This design was run with a modified .lib file in place of the original IHP SG13G2 PDK's. Gate delays, capacitances and power were changed (see the excerpt below), so these are not the results of the original IHP SG13G2. The PDK's .lef, .gds and wire RC files are unchanged.

## src/rtl/gate_seq_pkg.sv

```systemverilog
// Shared types and constants for the gate truth-table sequencer.
// Truth tables are indexed by {a,b}: bit 0 is a=0,b=0 and bit 3 is a=1,b=1.
package gate_seq_pkg;

  localparam int NUM_VEC = 4;
  localparam int IDX_W   = 2;
  localparam int ERR_W   = 3;

  localparam logic [IDX_W-1:0] LAST_IDX = IDX_W'(NUM_VEC - 1);
  localparam logic [ERR_W-1:0] ERR_MAX  = ERR_W'(NUM_VEC);

  // Named truth tables for the common 2-input gates
  localparam logic [NUM_VEC-1:0] TT_NOR  = 4'b0001;
  localparam logic [NUM_VEC-1:0] TT_AND  = 4'b1000;
  localparam logic [NUM_VEC-1:0] TT_OR   = 4'b1110;
  localparam logic [NUM_VEC-1:0] TT_XOR  = 4'b0110;
  localparam logic [NUM_VEC-1:0] TT_NAND = 4'b0111;

  typedef enum logic [1:0] {
    IDLE   = 2'd0,
    SETTLE = 2'd1,
    CHECK  = 2'd2,
    DONE   = 2'd3
  } seq_state_e;

  // Expected gate output for a given vector index
  function automatic logic exp_bit(input logic [NUM_VEC-1:0] tt, input logic [IDX_W-1:0] idx);
    return tt[idx];
  endfunction

endpackage

```

## src/rtl/gate_settle_timer.sv

```systemverilog
// Settle timer: counts cycles since the last clear and flags when the
// configured settle time has elapsed. Counts up from 0 and holds at the
// terminal value SETTLE_CYCLES-1, where expired is asserted.
module gate_settle_timer #(
  parameter int SETTLE_CYCLES = 2
) (
  input  logic clk,
  input  logic rst,
  input  logic clear,
  output logic expired
);

  // A settle time of zero cannot be represented by the state machine
  // (SETTLE always lasts at least one cycle), so refuse to elaborate.
  generate
    if (SETTLE_CYCLES < 1 || SETTLE_CYCLES > 15) begin : g_bad_settle
      $error("gate_settle_timer: SETTLE_CYCLES must be in 1..15");
    end
  endgenerate

  localparam logic [3:0] LAST = 4'(SETTLE_CYCLES - 1);

  logic [3:0] count_q;
  logic [3:0] count_d;

  // Next count: clear wins, otherwise advance until the terminal value
  always_comb begin
    count_d = count_q;
    if (clear) begin
      count_d = 4'd0;
    end else if (count_q != LAST) begin
      count_d = count_q + 4'd1;
    end
  end

  // Count register
  always_ff @(posedge clk) begin
    if (rst) begin
      count_q <= 4'd0;
    end else begin
      count_q <= count_d;
    end
  end

  assign expired = (count_q == LAST);

endmodule

```

## src/rtl/gate_tt_sequencer.sv

```systemverilog
// Truth-table sequencer for a 2-input gate: walks {a,b} through 00,01,10,11,
// lets each vector settle, samples gate_out and counts mismatches against
// EXP_TABLE. Optional first-error logging is enabled by defining
// GATE_SEQ_ERRLOG_EN (adds first_err_idx and err_seen ports).
module gate_tt_sequencer
  import gate_seq_pkg::*;
#(
  parameter logic [3:0] EXP_TABLE     = TT_NOR,
  parameter int         SETTLE_CYCLES = 2
) (
  input  logic             clk,
  input  logic             rst,
  input  logic             start,
  input  logic             gate_out,
  output logic             a,
  output logic             b,
  output logic             busy,
  output logic             done,
  output logic             pass,
`ifdef GATE_SEQ_ERRLOG_EN
  output logic [IDX_W-1:0] first_err_idx,
  output logic             err_seen,
`endif
  output logic [ERR_W-1:0] err_count
);

  seq_state_e       state_q, state_d;
  logic [IDX_W-1:0] idx_q, idx_d;
  logic [ERR_W-1:0] err_count_q, err_count_d;
  logic             pass_q, pass_d;
  logic             timer_clear;
  logic             timer_expired;
  logic             mismatch;

  // X/Z on gate_out must count as a mismatch, hence the case inequality
  assign mismatch = (gate_out !== exp_bit(EXP_TABLE, idx_q));

  // Timer only runs while a vector is settling; any other state holds it at 0
  assign timer_clear = (state_q != SETTLE);

  gate_settle_timer #(
    .SETTLE_CYCLES(SETTLE_CYCLES)
  ) u_timer (
    .clk    (clk),
    .rst    (rst),
    .clear  (timer_clear),
    .expired(timer_expired)
  );

  // State register
  always_ff @(posedge clk) begin
    if (rst) begin
      state_q <= IDLE;
    end else begin
      state_q <= state_d;
    end
  end

  // Next-state logic
  always_comb begin
    state_d = state_q;
    case (state_q)
      IDLE:    if (start) state_d = SETTLE;
      SETTLE:  if (timer_expired) state_d = CHECK;
      CHECK:   state_d = (idx_q == LAST_IDX) ? DONE : SETTLE;
      DONE:    state_d = IDLE;
      default: state_d = IDLE;
    endcase
  end

  // Outputs decoded from state; vectors are only driven during a run
  always_comb begin
    busy = (state_q == SETTLE) || (state_q == CHECK);
    done = (state_q == DONE);
    a    = busy ? idx_q[1] : 1'b0;
    b    = busy ? idx_q[0] : 1'b0;
  end

  // Vector index, error count and pass flag updates
  always_comb begin
    idx_d       = idx_q;
    err_count_d = err_count_q;
    pass_d      = pass_q;
    if (state_q == IDLE && start) begin
      idx_d       = '0;
      err_count_d = '0;
      pass_d      = 1'b0;
    end else if (state_q == CHECK) begin
      if (mismatch && err_count_q != ERR_MAX) begin
        err_count_d = err_count_q + 3'd1;
      end
      // pass is settled on the final CHECK edge so it is valid alongside done
      if (idx_q == LAST_IDX) begin
        pass_d = (err_count_d == '0);
      end else begin
        idx_d = idx_q + 2'd1;
      end
    end
  end

  // Run-tracking registers
  always_ff @(posedge clk) begin
    if (rst) begin
      idx_q       <= '0;
      err_count_q <= '0;
      pass_q      <= 1'b0;
    end else begin
      idx_q       <= idx_d;
      err_count_q <= err_count_d;
      pass_q      <= pass_d;
    end
  end

  assign pass      = pass_q;
  assign err_count = err_count_q;

`ifdef GATE_SEQ_ERRLOG_EN
  logic [IDX_W-1:0] first_err_idx_q, first_err_idx_d;
  logic             err_seen_q, err_seen_d;

  // Capture the index of the first mismatch of a run; later ones are ignored
  always_comb begin
    first_err_idx_d = first_err_idx_q;
    err_seen_d      = err_seen_q;
    if (state_q == IDLE && start) begin
      first_err_idx_d = '0;
      err_seen_d      = 1'b0;
    end else if (state_q == CHECK && mismatch && !err_seen_q) begin
      first_err_idx_d = idx_q;
      err_seen_d      = 1'b1;
    end
  end

  // First-error log registers
  always_ff @(posedge clk) begin
    if (rst) begin
      first_err_idx_q <= '0;
      err_seen_q      <= 1'b0;
    end else begin
      first_err_idx_q <= first_err_idx_d;
      err_seen_q      <= err_seen_d;
    end
  end

  assign first_err_idx = first_err_idx_q;
  assign err_seen      = err_seen_q;
`endif

endmodule

```

## config.mk

```make
export PLATFORM = ihp-sg13g2
export DESIGN_NAME = gate_tt_sequencer
export DESIGN_NICKNAME = d
export VERILOG_FILES = /design/src/rtl/gate_seq_pkg.sv /design/src/rtl/gate_settle_timer.sv /design/src/rtl/gate_tt_sequencer.sv
export SDC_FILE = /design/constraint.sdc
export NUM_CORES = 1
export LEC_CHECK = 0
export BUFFER_PORTS_ARGS = -buffer_cell sg13g2_buf_2
export CAP_MARGIN = 20
export CORE_AREA = 20 20 83 86
export DETAILED_ROUTE_END_ITERATION = 7
export DIE_AREA = 0 0 103 106
export LIB_FILES = /design/modified/sg13g2_stdcell_typ_1p20V_25C.lib
export PLACE_DENSITY_LB_ADDON = 0.25
export REMOVE_ABC_BUFFERS = 1
export SKIP_LAST_GASP = 1
export SLEW_MARGIN = 20
export SYNTH_ARGS = -nofsm -noshare
export SYNTH_HDL_FRONTEND = slang
export SYNTH_SLANG_ARGS = --single-unit
```

## constraint.sdc

```tcl
create_clock -name clk -period 2.4 [get_ports clk]
set_input_delay 0.12 -clock clk [delete_from_list [all_inputs] [get_ports clk]]
set_output_delay 0.12 -clock clk [all_outputs]
set_load 0.02 [all_outputs]
```

## ihp-sg13g2_excerpts/config.mk

```make
# Excerpt of ihp-sg13g2/config.mk
# A value set with ?= is a default, which the design's own settings replace.
export DONT_USE_CELLS += \
sg13g2_lgcp_1 \
sg13g2_sighold \
sg13g2_slgcp_1 \
sg13g2_dfrbp_2
export IO_PLACER_V ?= Metal2
export IO_PLACER_H ?= Metal3
export CORE_MARGIN ?= 17.5
export PLACE_DENSITY ?= 0.65
export MIN_ROUTING_LAYER    ?= Metal2
export MAX_ROUTING_LAYER    ?= Metal5
```

## ihp-sg13g2_excerpts/tech.lef

```lef
# Excerpt of ihp-sg13g2/lef/sg13g2_tech.lef
LAYER Metal1
  TYPE ROUTING ;
  DIRECTION HORIZONTAL ;
  PITCH 0.42 ;
  WIDTH 0.16 ;
END Metal1
LAYER Metal2
  TYPE ROUTING ;
  DIRECTION VERTICAL ;
  PITCH 0.48 ;
  WIDTH 0.20 ;
END Metal2
LAYER Metal3
  TYPE ROUTING ;
  DIRECTION HORIZONTAL ;
  PITCH 0.42 ;
  WIDTH 0.20 ;
END Metal3
LAYER Metal4
  TYPE ROUTING ;
  DIRECTION VERTICAL ;
  PITCH 0.48 ;
  WIDTH 0.20 ;
END Metal4
LAYER Metal5
  TYPE ROUTING ;
  DIRECTION HORIZONTAL ;
  PITCH 0.42 ;
  WIDTH 0.20 ;
END Metal5
# Excerpt of ihp-sg13g2/lef/sg13g2_stdcell.lef
SITE CoreSite
  CLASS CORE ;
  SIZE 0.48 BY 3.78 ;
END CoreSite
```

## ihp-sg13g2_excerpts/setRC.tcl

```tcl
# Excerpt of ihp-sg13g2/setRC.tcl
# kohm/um and pF/um, for estimates until the routed wires are extracted.
set_layer_rc -layer Metal2 -resistance 2.53519E-03 -capacitance 1.69121E-04
set_layer_rc -layer Metal3 -resistance 1.54329E-03 -capacitance 1.82832E-04
set_layer_rc -layer Metal4 -resistance 6.31424E-04 -capacitance 1.66454E-04
set_layer_rc -layer Metal5 -resistance 6.84051E-04 -capacitance 8.57431E-05
set_wire_rc -signal -resistance 2.07259E-03 -capacitance 1.73072E-04
set_wire_rc -clock -resistance 2.48603E-03 -capacitance 1.44812E-04
```

## ihp-sg13g2_excerpts/modified/cells.lib

```liberty
/* modified .lib (not the original values) */
/* An excerpt, not the whole library; the values are the modified ones that the flow read. It holds,
   for a selection of cell families, the type with the most instances after synthesis (run 1). It
   also covers part of the worst setup path after synthesis (run 1). Some of that path's arcs have
   their delay table, with only the index points near the path's slews and loads. Of an arc's
   conditions, only those that set its delay on the path are kept. Further tables are examples, with
   their first few index points only. Other cells, attributes and tables are omitted. */
/* /design/modified/sg13g2_stdcell_typ_1p20V_25C.lib (modified) */
library (sg13g2_stdcell_typ_1p20V_25C) {
  delay_model : table_lookup;
  capacitive_load_unit (1,pf);
  leakage_power_unit : "1pW";
  time_unit : "1ns";
  voltage_unit : "1V";
  input_threshold_pct_fall : 50;
  input_threshold_pct_rise : 50;
  nom_voltage : 1.2;
  output_threshold_pct_fall : 50;
  output_threshold_pct_rise : 50;
  slew_lower_threshold_pct_fall : 20;
  slew_lower_threshold_pct_rise : 20;
  slew_upper_threshold_pct_fall : 80;
  slew_upper_threshold_pct_rise : 80;
  power_lut_template (POWER_7x7ds1) {
    variable_1 : input_transition_time;
    variable_2 : total_output_net_capacitance;
  }
  lu_table_template (TIMING_DELAY_7x7ds1) {
    variable_1 : input_net_transition;
    variable_2 : total_output_net_capacitance;
  }
  power_lut_template (passive_POWER_7x1ds1) {
    variable_1 : input_transition_time;
  }
  cell (sg13g2_a21oi_1) {
    area : 9.072;
    cell_leakage_power : 122.49;
    pin (Y) {
      direction : "output";
      function : "!((A1*A2)+B1)";
      internal_power () {
        related_pin : "B1";
        rise_power (POWER_7x7ds1) {
          index_1 ("0.0186, 0.0966");
          index_2 ("0.001, 0.0234");
          values ( \
            "0.00257959, 0.00309428", \
            "0.00251122, 0.00280801" \
          );
        }
      }
    }
    pin (A1) {
      direction : "input";
      capacitance : 0.00268239;
      rise_capacitance : 0.00265747;
      fall_capacitance : 0.00270731;
    }
    pin (A2) {
      direction : "input";
      capacitance : 0.00271405;
      rise_capacitance : 0.00275528;
      fall_capacitance : 0.00267281;
    }
    pin (B1) {
      direction : "input";
      capacitance : 0.00256168;
      rise_capacitance : 0.00262443;
      fall_capacitance : 0.00249893;
    }
  }
  cell (sg13g2_a21oi_2) {
    area : 14.5152;
    pin (Y) {
      direction : "output";
      function : "!((A1*A2)+B1)";
      timing () {
        related_pin : "A1";
        timing_sense : negative_unate;
        timing_type : combinational;
        cell_fall (TIMING_DELAY_7x7ds1) {
          index_1 ("0.0186, 0.0966, 0.174");
          index_2 ("0.001, 0.0468, 0.078");
          values ( \
            "0.0360945, 0.133629, 0.197825", \
            "0.0637239, 0.17566, 0.240317", \
            "0.0806653, 0.212489, 0.280869" \
          );
        }
      }
    }
    pin (A1) {
      direction : "input";
      capacitance : 0.00517361;
      rise_capacitance : 0.00512472;
      fall_capacitance : 0.00522248;
    }
    pin (A2) {
      direction : "input";
      capacitance : 0.00541145;
      rise_capacitance : 0.00549251;
      fall_capacitance : 0.00533039;
    }
    pin (B1) {
      direction : "input";
      capacitance : 0.0050197;
      rise_capacitance : 0.00514567;
      fall_capacitance : 0.00489372;
    }
  }
  cell (sg13g2_and2_1) {
    area : 9.072;
    cell_leakage_power : 99.0792;
    pin (X) {
      direction : "output";
      function : "(A*B)";
      timing () {
        related_pin : "A";
        timing_sense : positive_unate;
        timing_type : combinational;
        cell_rise (TIMING_DELAY_7x7ds1) {
          index_1 ("0.0186, 0.0966, 0.174");
          index_2 ("0.001, 0.0234, 0.039");
          values ( \
            "0.0450823, 0.0918558, 0.121574", \
            "0.0669713, 0.114407, 0.144073", \
            "0.0813355, 0.129333, 0.159153" \
          );
        }
      }
    }
    pin (A) {
      direction : "input";
      capacitance : 0.00183064;
      rise_capacitance : 0.00183195;
      fall_capacitance : 0.00182933;
    }
    pin (B) {
      direction : "input";
      capacitance : 0.00182601;
      rise_capacitance : 0.00186444;
      fall_capacitance : 0.00178757;
    }
  }
  cell (sg13g2_dfrbpq_1) {
    area : 48.9888;
    cell_leakage_power : 464.57;
    pin (Q) {
      direction : "output";
      function : "IQ";
      timing () {
        related_pin : "CLK";
        timing_sense : non_unate;
        timing_type : rising_edge;
        cell_fall (TIMING_DELAY_7x7ds1) {
          index_1 ("0.0186, 0.0966");
          index_2 ("0.001, 0.0234");
          values ( \
            "0.161999, 0.219574", \
            "0.201489, 0.259196" \
          );
        }
      }
    }
    pin (CLK) {
      direction : "input";
      capacitance : 0.0026312;
      rise_capacitance : 0.00282088;
      fall_capacitance : 0.00240989;
      internal_power () {
        rise_power (passive_POWER_7x1ds1) {
          index_1 ("0.0186, 0.0966, 0.174");
          values ( \
            "0.0134771, 0.0130058, 0.013038" \
          );
        }
      }
    }
    pin (D) {
      direction : "input";
      capacitance : 0.00134864;
      rise_capacitance : 0.00133905;
      fall_capacitance : 0.00135823;
    }
    pin (RESET_B) {
      direction : "input";
      capacitance : 0.00483233;
      rise_capacitance : 0.00484176;
      fall_capacitance : 0.00482446;
    }
    ff (IQ,IQN) {
      clear : "RESET_B'";
      clocked_on : "CLK";
      next_state : "D";
    }
  }
  cell (sg13g2_inv_1) {
    area : 5.4432;
    cell_leakage_power : 42.2121;
    pin (Y) {
      direction : "output";
      function : "!(A)";
      timing () {
        related_pin : "A";
        timing_sense : negative_unate;
        timing_type : combinational;
        cell_rise (TIMING_DELAY_7x7ds1) {
          index_1 ("0.0186, 0.0966, 0.174");
          index_2 ("0.001, 0.0234, 0.039");
          values ( \
            "0.0154235, 0.0636727, 0.0961028", \
            "0.0298751, 0.0955342, 0.129256", \
            "0.0370945, 0.120773, 0.158428" \
          );
        }
      }
    }
    pin (A) {
      direction : "input";
      capacitance : 0.00312552;
      rise_capacitance : 0.00318193;
      fall_capacitance : 0.00306912;
    }
  }
  cell (sg13g2_mux2_1) {
    area : 18.144;
    cell_leakage_power : 189.681;
    pin (X) {
      direction : "output";
      function : "(!S*A0)+(S*A1)";
      timing () {
        related_pin : "S";
        timing_sense : negative_unate;
        timing_type : combinational;
        when : "(A0 * !A1)";
        cell_fall (TIMING_DELAY_7x7ds1) {
          index_1 ("0.0186, 0.0966");
          index_2 ("0.001, 0.0234, 0.039");
          values ( \
            "0.134449, 0.198543, 0.233587", \
            "0.166832, 0.230857, 0.266019" \
          );
        }
      }
    }
    pin (A0) {
      direction : "input";
      capacitance : 0.00286397;
      rise_capacitance : 0.0029077;
      fall_capacitance : 0.00282022;
    }
    pin (A1) {
      direction : "input";
      capacitance : 0.00297115;
      rise_capacitance : 0.00301471;
      fall_capacitance : 0.00292759;
    }
    pin (S) {
      direction : "input";
      capacitance : 0.00520182;
      rise_capacitance : 0.00524949;
      fall_capacitance : 0.00515415;
    }
  }
  cell (sg13g2_nand3_1) {
    area : 9.072;
    cell_leakage_power : 68.876;
    pin (Y) {
      direction : "output";
      function : "!(A*B*C)";
      timing () {
        related_pin : "C";
        timing_sense : negative_unate;
        timing_type : combinational;
        cell_rise (TIMING_DELAY_7x7ds1) {
          index_1 ("0.0186, 0.0966");
          index_2 ("0.001, 0.0234");
          values ( \
            "0.0282479, 0.0863047", \
            "0.0555782, 0.125633" \
          );
        }
      }
    }
    pin (A) {
      direction : "input";
      capacitance : 0.00264939;
      rise_capacitance : 0.00268248;
      fall_capacitance : 0.0026163;
    }
    pin (B) {
      direction : "input";
      capacitance : 0.00276873;
      rise_capacitance : 0.00286572;
      fall_capacitance : 0.00267174;
    }
    pin (C) {
      direction : "input";
      capacitance : 0.00274084;
      rise_capacitance : 0.00285223;
      fall_capacitance : 0.00262944;
    }
  }
  cell (sg13g2_nor2_1) {
    area : 7.2576;
    cell_leakage_power : 101.996;
    pin (Y) {
      direction : "output";
      function : "!(A+B)";
      timing () {
        related_pin : "A";
        timing_sense : negative_unate;
        timing_type : combinational;
        cell_rise (TIMING_DELAY_7x7ds1) {
          index_1 ("0.0186, 0.0966");
          index_2 ("0.001, 0.0234, 0.039");
          values ( \
            "0.0457232, 0.18848, 0.286339", \
            "0.0715156, 0.222404, 0.320592" \
          );
        }
      }
      internal_power () {
        related_pin : "B";
        rise_power (POWER_7x7ds1) {
          index_1 ("0.0186, 0.0966");
          index_2 ("0.001, 0.0234, 0.039");
          values ( \
            "0.00197527, 0.00234472, 0.00234694", \
            "0.0019015, 0.00212074, 0.00215215" \
          );
        }
      }
    }
    pin (A) {
      direction : "input";
      capacitance : 0.0022501;
      rise_capacitance : 0.00222901;
      fall_capacitance : 0.00227119;
    }
    pin (B) {
      direction : "input";
      capacitance : 0.0021601;
      rise_capacitance : 0.00221465;
      fall_capacitance : 0.00210555;
    }
  }
  cell (sg13g2_o21ai_1) {
    area : 9.072;
    cell_leakage_power : 188.694;
    pin (Y) {
      direction : "output";
      function : "!((A1+A2)*B1)";
      timing () {
        related_pin : "A1";
        timing_sense : negative_unate;
        timing_type : combinational;
        cell_rise (TIMING_DELAY_7x7ds1) {
          index_1 ("0.0186, 0.0966");
          index_2 ("0.001, 0.0234");
          values ( \
            "0.0701836, 0.234808", \
            "0.100116, 0.268834" \
          );
        }
      }
    }
    pin (A1) {
      direction : "input";
      capacitance : 0.00279839;
      rise_capacitance : 0.00287527;
      fall_capacitance : 0.0027215;
    }
    pin (A2) {
      direction : "input";
      capacitance : 0.0027727;
      rise_capacitance : 0.00292786;
      fall_capacitance : 0.00261754;
    }
    pin (B1) {
      direction : "input";
      capacitance : 0.00266399;
      rise_capacitance : 0.00273868;
      fall_capacitance : 0.0025893;
    }
  }
  cell (sg13g2_or3_1) {
    area : 12.7008;
    cell_leakage_power : 151.185;
    pin (X) {
      direction : "output";
      function : "(A+B+C)";
      timing () {
        related_pin : "A";
        timing_sense : positive_unate;
        timing_type : combinational;
        cell_rise (TIMING_DELAY_7x7ds1) {
          index_1 ("0.0186, 0.0966");
          index_2 ("0.001, 0.0234, 0.039");
          values ( \
            "0.0451895, 0.0925379, 0.123135", \
            "0.0738094, 0.121434, 0.152003" \
          );
        }
      }
    }
    pin (A) {
      direction : "input";
      capacitance : 0.00254235;
      rise_capacitance : 0.00255271;
      fall_capacitance : 0.00253199;
    }
    pin (B) {
      direction : "input";
      capacitance : 0.00247708;
      rise_capacitance : 0.00251309;
      fall_capacitance : 0.00244106;
    }
    pin (C) {
      direction : "input";
      capacitance : 0.00235502;
      rise_capacitance : 0.0024494;
      fall_capacitance : 0.00226064;
    }
  }
  cell (sg13g2_tiehi) {
    area : 7.2576;
    cell_leakage_power : 47.6142;
    pin (L_HI) {
      direction : "output";
      function : "1";
    }
  }
  cell (sg13g2_xor2_1) {
    area : 14.5152;
    cell_leakage_power : 234.718;
    pin (X) {
      direction : "output";
      function : "(A^B)";
      timing () {
        related_pin : "A";
        timing_sense : non_unate;
        timing_type : combinational;
        cell_rise (TIMING_DELAY_7x7ds1) {
          index_1 ("0.0186, 0.0966, 0.174");
          index_2 ("0.001, 0.0234, 0.039");
          values ( \
            "0.046981, 0.152534, 0.224826", \
            "0.0698717, 0.179014, 0.251542", \
            "0.08388, 0.201304, 0.274439" \
          );
        }
      }
    }
    pin (A) {
      direction : "input";
      capacitance : 0.00413659;
      rise_capacitance : 0.00418583;
      fall_capacitance : 0.00408735;
    }
    pin (B) {
      direction : "input";
      capacitance : 0.00369764;
      rise_capacitance : 0.00375607;
      fall_capacitance : 0.0036392;
    }
  }
}
```

Results with the modified .lib:
# ---- Use of the excerpt's cells after synthesis (run 1)
# cell n total_area_um2
set synth_cell_usage {}
lappend synth_cell_usage {dfrbpq_1 12 587.9}
lappend synth_cell_usage {nor2_1 10 72.6}
lappend synth_cell_usage {a21oi_1 7 63.5}
lappend synth_cell_usage {o21ai_1 5 45.4}
lappend synth_cell_usage {and2_1 4 36.3}
lappend synth_cell_usage {nand3_1 4 36.3}
lappend synth_cell_usage {inv_1 4 21.8}
lappend synth_cell_usage {mux2_1 3 54.4}
lappend synth_cell_usage {xor2_1 2 29.0}
lappend synth_cell_usage {or3_1 2 25.4}
lappend synth_cell_usage {a21oi_2 1 14.5}
lappend synth_cell_usage {tiehi 1 7.3}
lappend synth_cell_usage {{types not in the excerpt (10)} 15 163.3}
lappend synth_cell_usage {{all cells} 70 1157.6}

# ---- Slew, load and delay along the worst setup path after synthesis (run 1)
# Ideal clock, no wire load.
dict set report synth_launch {
  path_type {register to register}
  launch_clock_arrival_ns 0.0000
}
# cell arc edge_in_out in_slew_ns fanout load_pF cell_delay_ns
set synth_path_arcs {}
lappend synth_path_arcs {dfrbpq_1 {CLK to Q} {rise to fall} 0.0000 7 0.0170 0.1936}
lappend synth_path_arcs {o21ai_1 {A1 to Y} {fall to rise} 0.0633 2 0.0078 0.1382}
lappend synth_path_arcs {a21oi_2 {A1 to Y} {rise to fall} 0.1220 4 0.0106 0.0943}
lappend synth_path_arcs {nand3_1 {C to Y} {fall to rise} 0.0667 1 0.0052 0.0575}
lappend synth_path_arcs {mux2_1 {S to X} {rise to fall} 0.0505 1 0.0014 0.1487}
dict set report synth_path_end {
  arrival_ns 0.6323
  t_required_ns 2.2725
  path_slack_ns 1.6402
}

Results with the modified .lib:
==> impl_metrics.env, run 1 <==
export IMPL_place_gp_congestion=0.4861
export IMPL_grt_max_degree=8
export IMPL_setup_tns_ps=0
export IMPL_finalSetupViolCount=0
export IMPL_syn_inst=70
export IMPL_ys_seq_area_share_pct=50.78
export IMPL_p_per_area_nw_per_um2=307.3
export IMPL_dieHeight_um=106
export IMPL_nWellTaps=0
export IMPL_cap_violations=0
export IMPL_drv_fanout=0
export IMPL_wl_metal3_um=760
export IMPL_ys_ff_latch=12
export IMPL_viasPerCell=5.095
export IMPL_io_pins=12
export IMPL_hp_class="primary input to flip-flop"
export IMPL_synth_xor_area_share_pct=3.762
export IMPL_clk_path_buf_depth=2
export IMPL_whs_path_depth=2
export IMPL_final_common_cell="buf_2"
export IMPL_r2r_cells=4
export IMPL_cp_max_fo=5
export IMPL_port_buffers=11
export IMPL_drtIter0Drc=13
export IMPL_final_util_pct=36.15
export IMPL_yosys_cell_types_count=22
export IMPL_die_area_um2=10920
export IMPL_fmax_mhz=985.6
export IMPL_grt_overflow_total=0
export IMPL_ant_nets=0
export IMPL_drc_errors=0
export IMPL_cts_hold_buf=0
export IMPL_core_area_um2=3774
export IMPL_area_delta_synth_final_pct=17.87
export IMPL_grt_setup_unrepaired="no"
export IMPL_drt_total_wl_um=1766
export IMPL_cts_buffers=3
export IMPL_antenna_found_initial=0
export IMPL_synth_warnings=1
export IMPL_setup_worst_path_end_class="primary output"
export IMPL_postSynthAreaPerCell_um2=16.54
export IMPL_gr_usage_all_layers_pct=2.543
export IMPL_cts_resized=0
export IMPL_h_tree_depth=1
export IMPL_instances_no_fill=95
export IMPL_crit_type="flip-flop to primary output"
export IMPL_grt_pass1_vias=526
export IMPL_initial_core_util_pct=30.67
export IMPL_synth_compound_area_share_pct=11.76
export IMPL_crit_required_ps=2280
export IMPL_cts_root_buf="buf_2"
export IMPL_synth_comb_area_leader="simple AND/OR/NAND/NOR gates"
export IMPL_grt_pass1_wl_um=3002
export IMPL_clock_latency_ps=190
export IMPL_rows=16
export IMPL_slew_headroom_pct=91.71
export IMPL_wl_per_cell_um=18.59
export IMPL_clkSinkCount=12
export IMPL_ir_drop_mv=1.839
export IMPL_synth_simple_gate_area_share_pct=26.49
export IMPL_final_cell_mix="buf_2, dfrbpq_1, tiehi"
export IMPL_hpwlAfterDp_um=1432
export IMPL_cp_arrival_ps=890
export IMPL_synthesis_area_um2=1158
export IMPL_finalMaxSlewViolations=0
export IMPL_n_antenna_cell=0
export IMPL_firstDrtPassIters=4
export IMPL_hold_violations=0
export IMPL_outcome="complete, no violations"
export IMPL_nets=101
export IMPL_cts_tree="built"
export IMPL_final_setup_skew_ps=3.071
export IMPL_dp_cells=92
export IMPL_clk_pin_slew_ps=80
export IMPL_finalCritPeriodShare_pct=42.28
export IMPL_vias=484
export IMPL_drive_above_1_share_pct=17.89
export IMPL_cts_setup_buffers=0
export IMPL_worst_pin_slew_ps=207.8
export IMPL_wl_metal2_um=1003
export IMPL_metal4_wirelength_um=2
export IMPL_dieWidth_um=103
export IMPL_p_leak_uw=0.1283
export IMPL_critPathLaunchType="flip-flop"
export IMPL_synth_area_mux_share_pct=4.702
export IMPL_nFillCells=254
export IMPL_finalCriticalPeriod_ps=1015
[per-layer routing]
metal   share of wire [%]  global-route usage, %
Metal5                  0                      0
Metal3                 43                  3.950
Metal4               0.11                      0
Metal2                 57                  6.621
[per-stage QoR]
step | power (µW) | cell area, µm² | setup WS, ps | hold slack, ps
floorplan | 354.7 | 1237 | 1640 | 174.3
global placement | 361.2 | 1337 | 1605 | 276.7
detailed placement | 361.4 | 1337 | 1578 | 280.4
CTS | 422.3 | 1364 | 1366 | 59.25
global route | 430.2 | 1364 | 1267 | 69.64
finish | 419.2 | 1364 | 1385 | 71.96
[report_power, final]
part / total [µW] / internal [µW] / switching, µW
logic: 21.2 / 9.22 / 11.9
registers: 333 / 331 / 2.33
clock network: 65.2 / 25.5 / 39.6
[kinds of logic after synthesis]
logic type,after synthesis
DFF,12
xor gates and xnor gates,3
muxes,3
and+or+nand+nor,33
other,1
AOI/OAI and AO/OA,14
buffers and inverters,4
[Yosys cell counts]
cell | number | share of area [%]
a21oi_2 | 1 | 1.3
o21ai_1 | 5 | 3.9
a21o_1 | 1 | 1.1
dfrbpq_1 | 12 | 51
and2_1 | 4 | 3.1
nor2b_1 | 1 | 0.78
nand3b_1 | 1 | 1.1
nand3_1 | 4 | 3.1
nor2_1 | 10 | 6.3
xor2_1 | 2 | 2.5
nor3_1 | 1 | 0.78
or3_1 | 2 | 2.2
nand2b_1 | 3 | 2.4
tiehi | 1 | 0.63
mux2_1 | 3 | 4.7
nor4_2 | 1 | 1.9
inv_1 | 4 | 1.9
nand2_1 | 4 | 2.5
a21oi_1 | 7 | 5.5
xnor2_1 | 1 | 1.3
and3_1 | 1 | 1.1
nand2b_2 | 1 | 1.3
[registers in the layout, summed over array words and instances (netlist names)]
register / count
idx_q: 2
pass: 1
err_count: 3
u_timer.count_q: 4
state_q: 2
[critical path: stages (launching register included)]
cell and delay, ps:
dfrbpq_1 250, inv_1 40, nor2_1 130, nand2b_1 120, and2_1 60, buf_2 110
[path summary, 6_finish.rpt]
kind / start / to / slack (ps)
setup reg to reg: state_q[1]$_SDFFE_PP0P_ / pass$_SDFFE_PP0P_ / 1550
hold reg to reg: u_timer.count_q[3]$_SDFFE_PP0P_ / u_timer.count_q[3]$_SDFFE_PP0P_ / 340
setup / recovery: state_q[0]$_SDFFE_PP0P_ / a / 1390
hold / removal: rst / state_q[0]$_SDFFE_PP0P_ / 70
[layout make-up]
cell class / instances / area (µm²) / share of cell area (%)
clock buffer: 3 / 27.22 / 1.995
multi-input combinational: 53 / 540.7 / 39.63
sequential: 12 / 587.9 / 43.09
timing repair buffer: 11 / 99.79 / 7.314
tie: 12 / 87.09 / 6.383
inverter: 4 / 21.77 / 1.596
(Power assumes the default switching activity.)
==> run 2: changes to the inputs <==
Settings changed: ABC_AREA set to 1.
Clock period 2.4 ns to 0.8 ns, I/O delays scaled along.
Results with the modified .lib:
==> run 2 against run 1 <==
  * The flow now finishes with violations (setup timing)
  * Register-to-register slack got worse by 1600 ps
  * Largest power group unchanged
  * Global-route usage grew 0.35 points
  * Sequential power grew to 3.1 times the previous value
  * Cell area up 16%
  * Critical path type unchanged
  * Sequential share of layout area down 5.5 points
  * Wire length is 18% higher
  * Clock power grew to 3.0 times the previous value
==> impl_metrics.env, run 2 <==
export IMPL_place_area_um2=1408
export IMPL_antenna_found_initial=0
export IMPL_grt_pass1_vias=595
export IMPL_clkSinkCount=12
export IMPL_viasPerCell=4.681
export IMPL_cp_max_fo=3
export IMPL_initial_core_util_pct=31.15
export IMPL_slew_headroom_pct=94.36
export IMPL_grt_overflow_total=0
export IMPL_outcome="finished, violations left"
export IMPL_setup_tns_ps=-251.3
export IMPL_synth_commonest_cells="dfrbpq_1, nand2_1, a21oi_1, inv_1, nor2_1"
export IMPL_place_gp_congestion=0.4782
export IMPL_worst_pin_slew_ps=141.5
export IMPL_hpwlAfterDp_um=1599
export IMPL_grt_pass1_wl_um=3434
export IMPL_finalMaxSlewViolations=0
export IMPL_h_tree_depth=1
export IMPL_n_antenna_cell=0
export IMPL_cap_violations=0
export IMPL_ys_seq_area_share_pct=50.00
export IMPL_ys_ff_latch=12
export IMPL_violations="setup timing"
export IMPL_final_cell_mix="buf_2, tiehi, a21oi_1"
export IMPL_cp_arrival_ps=820
export IMPL_synthesis_area_um2=1176
export IMPL_die_area_um2=10920
export IMPL_largest_reg_flops=4
export IMPL_startpoint="state_q[1]$_SDFFE_PP0P_"
export IMPL_drc_errors=0
export IMPL_grt_max_degree=7
export IMPL_dieWidth_um=103
export IMPL_cts_tree="built"
export IMPL_ir_drop_mv=6.337
export IMPL_synth_flop_cell="dfrbpq_1"
export IMPL_hp_start="rst"
export IMPL_layout_setup_ws_ps=-55.24
export IMPL_place_ws_ps=-6.823
export IMPL_firstDrtPassIters=4
export IMPL_top_register="u_timer.count_q"
export IMPL_final_cell_area_um2=1584
export IMPL_cts_buffers=3
export IMPL_hp_class="primary input to flip-flop"
export IMPL_dieHeight_um=106
export IMPL_final_setup_skew_ps=2.317
export IMPL_ant_nets=0
export IMPL_nets=125
export IMPL_critPathLaunchType="flip-flop"
export IMPL_p_leak_uw=0.1239
export IMPL_finalCritPeriodShare_pct=106.9
export IMPL_postSynthAreaPerCell_um2=14.70
export IMPL_vias=557
export IMPL_clock_latency_ps=190
export IMPL_port_buffers=11
export IMPL_drt_total_wl_um=2087
export IMPL_finalCriticalPeriod_ps=855.2
export IMPL_finalSetupViolCount=8
export IMPL_area_delta_synth_final_pct=34.72
export IMPL_synth_warnings=1
export IMPL_reg2reg_slack_ps=-50
export IMPL_setup_worst_path_end_class="primary output"
export IMPL_synth_top_cell_area_share_pct=50.00
export IMPL_core_area_um2=3774
export IMPL_hold_violations=0
export IMPL_r2r_start="state_q[1]$_SDFFE_PP0P_"
export IMPL_yosysTopAreaCell="dfrbpq_1"
export IMPL_drv_fanout=0
export IMPL_p_per_area_nw_per_um2=874.3
export IMPL_clk_path_buf_depth=2
export IMPL_crit_type="flip-flop to primary output"
export IMPL_nWellTaps=0
export IMPL_rows=16
export IMPL_io_pins=12
export IMPL_drtIter0Drc=20
export IMPL_final_util_pct=41.97
export IMPL_gr_usage_all_layers_pct=2.890
export IMPL_ys_top_cells_by_area="dfrbpq_1, a21oi_1, nand2_1"
export IMPL_wl_per_cell_um=17.54
export IMPL_syn_inst=80
export IMPL_clk_pin_slew_ps=80
export IMPL_crit_required_ps=760
export IMPL_fmax_mhz=1169
export IMPL_grt_setup_unrepaired="yes"
export IMPL_cts_root_buf="buf_2"
export IMPL_drive_above_1_share_pct=31.09
export IMPL_yosys_cell_types_count=18
export IMPL_final_common_cell="buf_2"
run 2: what timing repair did:
action	4_1_cts	5_1_grt
endpoints found under the setup margin	8	14
resized for setup	8	11
gates cloned	0	0
pin swaps	3	6
endpoints found under the hold margin	1	0
setup buffers	6	2
hold buffers	1	0
run 2: layer usage:
layer	wire (µm)	share of wire (%)	vias to the layer above	track usage, %
Metal3	855	41	10	4.213
Metal5	0	0	-	0
Metal4	47	2.3	0	0
Metal2	1184	57	221	7.908
Metal1	-	-	326	-
run 2: worst paths after layout:
| path | endpoint | depth (start not counted) |
|---|---|---|
| worst max-delay path | a | 7 |
| worst min-delay path | state_q[1]$_SDFFE_PP0P_ | 4 |
| worst max register to register | pass$_SDFFE_PP0P_ | 10 |
| worst min register to register | u_timer.count_q[2]$_SDFFE_PP0P_ | 2 |
run 2: critical path, cell delays in order, from the launching register on:
cell	delay (ps)
dfrbpq_2	230
inv_4	20
nor2_2	60
buf_2	100
inv_2	30
nand2_2	30
and2_1	70
buf_8	80
run 2: metrics by stage:
step / cells / hold WS, ps / total power, µW
4_1_cts: 117 / 34.34 / 1388
3_5_place_dp: 107 / 185.3 / 1184
5_1_grt: 119 / 27.20 / 1438
3_3_place_gp: 107 / 182.6 / 1181
6_report: 119 / 45.05 / 1385
2_1_floorplan: 91 / 94.26 / 1130
run 2: layout make-up:
type,count,area (µm²)
sequential,12,595.1
multi-input combinational,55,535.2
inverter,12,72.58
clock buffer,3,27.22
fill,241,2190
timing repair buffer,25,266.7
tie,12,87.09
run 2: cells by family (layout without fill, tap and decap cells):
group | count (synthesis) | after routing | synth area share [%]
compound gates | 15 | 15 | 11.57
xor+xnor | 6 | 6 | 7.407
buf+inv | 12 | 40 | 6.019
flops | 12 | 12 | 50.00
other cells | 1 | 12 | 0.6173
simple gates | 34 | 34 | 24.38
run 2: where the power goes:
| part | total [µW] | switching [µW] | internal [µW] |
|---|---|---|---|
| combinational | 161 | 84.1 | 76.4 |
| clock | 193 | 116 | 76.5 |
| sequential | 1030 | 13.5 | 1020 |
==> run 3: changes to the inputs <==
Settings changed: CORE_AREA 20 20 83 86 to 18 18 81 84, DIE_AREA 0 0 103 106 to 0 0 99 102.
Results with the modified .lib:
==> run 3 against run 2 <==
  * The run still ends with setup timing unresolved
  * Count of clock-buffer cells in the layout unchanged
  * First-iteration DRC count is 110% higher
  * Combinational power grew 7%
==> impl_metrics.env, run 3 (same netlist as run 2, synthesis figures left out) <==
export IMPL_clk_pin_slew_ps=80
export IMPL_top_register="u_timer.count_q"
export IMPL_final_cell_area_um2=1622
export IMPL_clock_latency_ps=200
export IMPL_largest_reg_flops=4
export IMPL_grt_setup_unrepaired="yes"
export IMPL_n_antenna_cell=0
export IMPL_setup_worst_path_end_class="flip-flop"
export IMPL_place_area_um2=1415
export IMPL_h_tree_depth=1
export IMPL_dieWidth_um=99
export IMPL_outcome="finished, violations left"
export IMPL_final_cell_mix="buf_2, buf_1, tiehi"
export IMPL_antenna_found_initial=0
export IMPL_fmax_mhz=1163
export IMPL_busiest_layer="Metal2"
export IMPL_vias=575
export IMPL_p_leak_uw=0.1333
export IMPL_drv_fanout=0
export IMPL_finalCriticalPeriod_ps=859.9
export IMPL_grt_max_degree=7
export IMPL_critPathSlowestCell="dfrbpq_2"
export IMPL_place_gp_congestion=0.4551
export IMPL_cp_arrival_ps=950
export IMPL_core_area_um2=4010
export IMPL_drt_total_wl_um=2151
export IMPL_rows=17
export IMPL_crit_chain="inv_4, nor2_2, buf_1, buf_1, buf_1, nand2_1, o21ai_1, a21oi_1"
export IMPL_drc_errors=0
export IMPL_critPathLaunchType="flip-flop"
export IMPL_dp_cells=108
export IMPL_cp_max_fo=2
export IMPL_gr_usage_all_layers_pct=3.150
export IMPL_die_area_um2=10100
export IMPL_final_setup_skew_ps=1.763
export IMPL_instances_no_fill=124
export IMPL_drive_above_1_share_pct=27.42
export IMPL_firstDrtPassIters=4
export IMPL_viasPerCell=4.637
export IMPL_drtIter0Drc=43
export IMPL_nWellTaps=0
export IMPL_wl_per_cell_um=17.35
export IMPL_grt_pass1_wl_um=3405
export IMPL_metal2_usage_pct=7.616
export IMPL_clk_path_buf_depth=2
export IMPL_nFillCells=268
export IMPL_clkSinkCount=12
export IMPL_cap_violations=0
export IMPL_hpwlAfterDp_um=1560
export IMPL_violations="setup timing"
export IMPL_ant_nets=0
export IMPL_hold_violations=0
export IMPL_slew_headroom_pct=94.45
export IMPL_initial_core_util_pct=29.32
export IMPL_hp_start="rst"
export IMPL_cts_buffers=3
export IMPL_io_pins=12
export IMPL_finalCritPeriodShare_pct=107.5
export IMPL_area_delta_synth_final_pct=37.96
export IMPL_worst_pin_slew_ps=139.2
export IMPL_grt_use_metal4_pct=0
export IMPL_port_buffers=11
export IMPL_cts_root_buf="buf_2"
export IMPL_r2r_start="state_q[1]$_SDFFE_PP0P_"
export IMPL_finalSetupViolCount=6
export IMPL_hp_class="primary input to flip-flop"
export IMPL_grt_pass1_vias=578
export IMPL_cts_tree="built"
export IMPL_final_common_cell="buf_2"
export IMPL_nets=130
export IMPL_grtUsagemetal3_pct=5.203
export IMPL_p_per_area_nw_per_um2=867.2
export IMPL_crit_type="flip-flop to flip-flop"
export IMPL_dieHeight_um=102
export IMPL_ir_drop_mv=9.139
export IMPL_crit_required_ps=890
export IMPL_startpoint="state_q[1]$_SDFFE_PP0P_"
export IMPL_finalMaxSlewViolations=0
export IMPL_critPathMaxStageDelay_ps=230
export IMPL_grt_overflow_total=0
export IMPL_crit_top_cell="buf_1"
export IMPL_layout_setup_ws_ps=-59.85
-- run 3: cell types whose count changed in the layout (fill, tap and decap cells not counted), moves of 2 or more --
cell     previous run  this run
a21oi_1            11         9
buf_1               6        14
a21oi_2             0         2
buf_2              18        15
-- run 3: timing repair --
| item | in CTS | in global routing |
|---|---|---|
| resized for setup | 9 | 7 |
| hold buffers | 1 | 0 |
| setup buffers | 6 | 6 |
| pin swaps | 1 | 3 |
| endpoints found under the hold margin | 1 | 0 |
| endpoints found under the setup margin | 8 | 13 |
-- run 3: final cells by class --
| class | count | area [µm²] | share of cell area (%) |
|---|---|---|---|
| Timing Repair Buffer | 30 | 297.6 | 18.34 |
| Sequential cell | 12 | 593.3 | 36.58 |
| Tie cell | 12 | 87.09 | 5.369 |
| Clock buffer | 3 | 27.22 | 1.678 |
| Multi-Input combinational cell | 55 | 546.1 | 33.67 |
| Inverter | 12 | 70.76 | 4.362 |
-- run 3: critical path: cells and delay by family, from the launching register on --
| family | cells | cell delay (ps) |
|---|---|---|
| flip-flops | 1 | 230 |
| buffers and inverters | 4 | 250 |
| AO/OA/AOI/OAI | 2 | 150 |
| AND/OR/NAND/NOR | 2 | 120 |
-- run 3: worst paths after layout --
path / to / slack, ps / cells past startpoint
min reg2reg: u_timer.count_q[3]$_SDFFE_PP0P_ / 320 / 2
max: idx_q[0]$_SDFFE_PP0P_ / -60 / 8
max reg2reg: idx_q[0]$_SDFFE_PP0P_ / -60 / 8
min: state_q[1]$_SDFFE_PP0P_ / 40 / 4
-- run 3: layer usage --
metal	vias up	routed length, µm
Metal2	225	1266
Metal1	340	-
Metal4	0	36
Metal3	10	849
Metal5	-	0
-- run 3: where the power goes --
part / internal [µW] / switching [µW]
logic: 84.3 / 88.2
registers: 1020 / 13.7
clock network: 76.7 / 126
-- run 3: per-stage QoR --
step / setup slack, ps / hold WS [ps] / utilization [%] / setup TNS [ps] / power (µW)
4_1_cts: -72.93 / 28.43 / 38.73 / -347.1 / 1398
3_3_place_gp: -9.614 / 185.5 / 35.29 / -9.614 / 1183
3_5_place_dp: -21.11 / 187.6 / 35.29 / -34.78 / 1185
6_report: -59.85 / 41.73 / 40.45 / -260.8 / 1407
2_1_floorplan: 36.89 / 94.26 / - / 0 / 1130
5_1_grt: -141.7 / 41.10 / 40.45 / -1061 / 1469
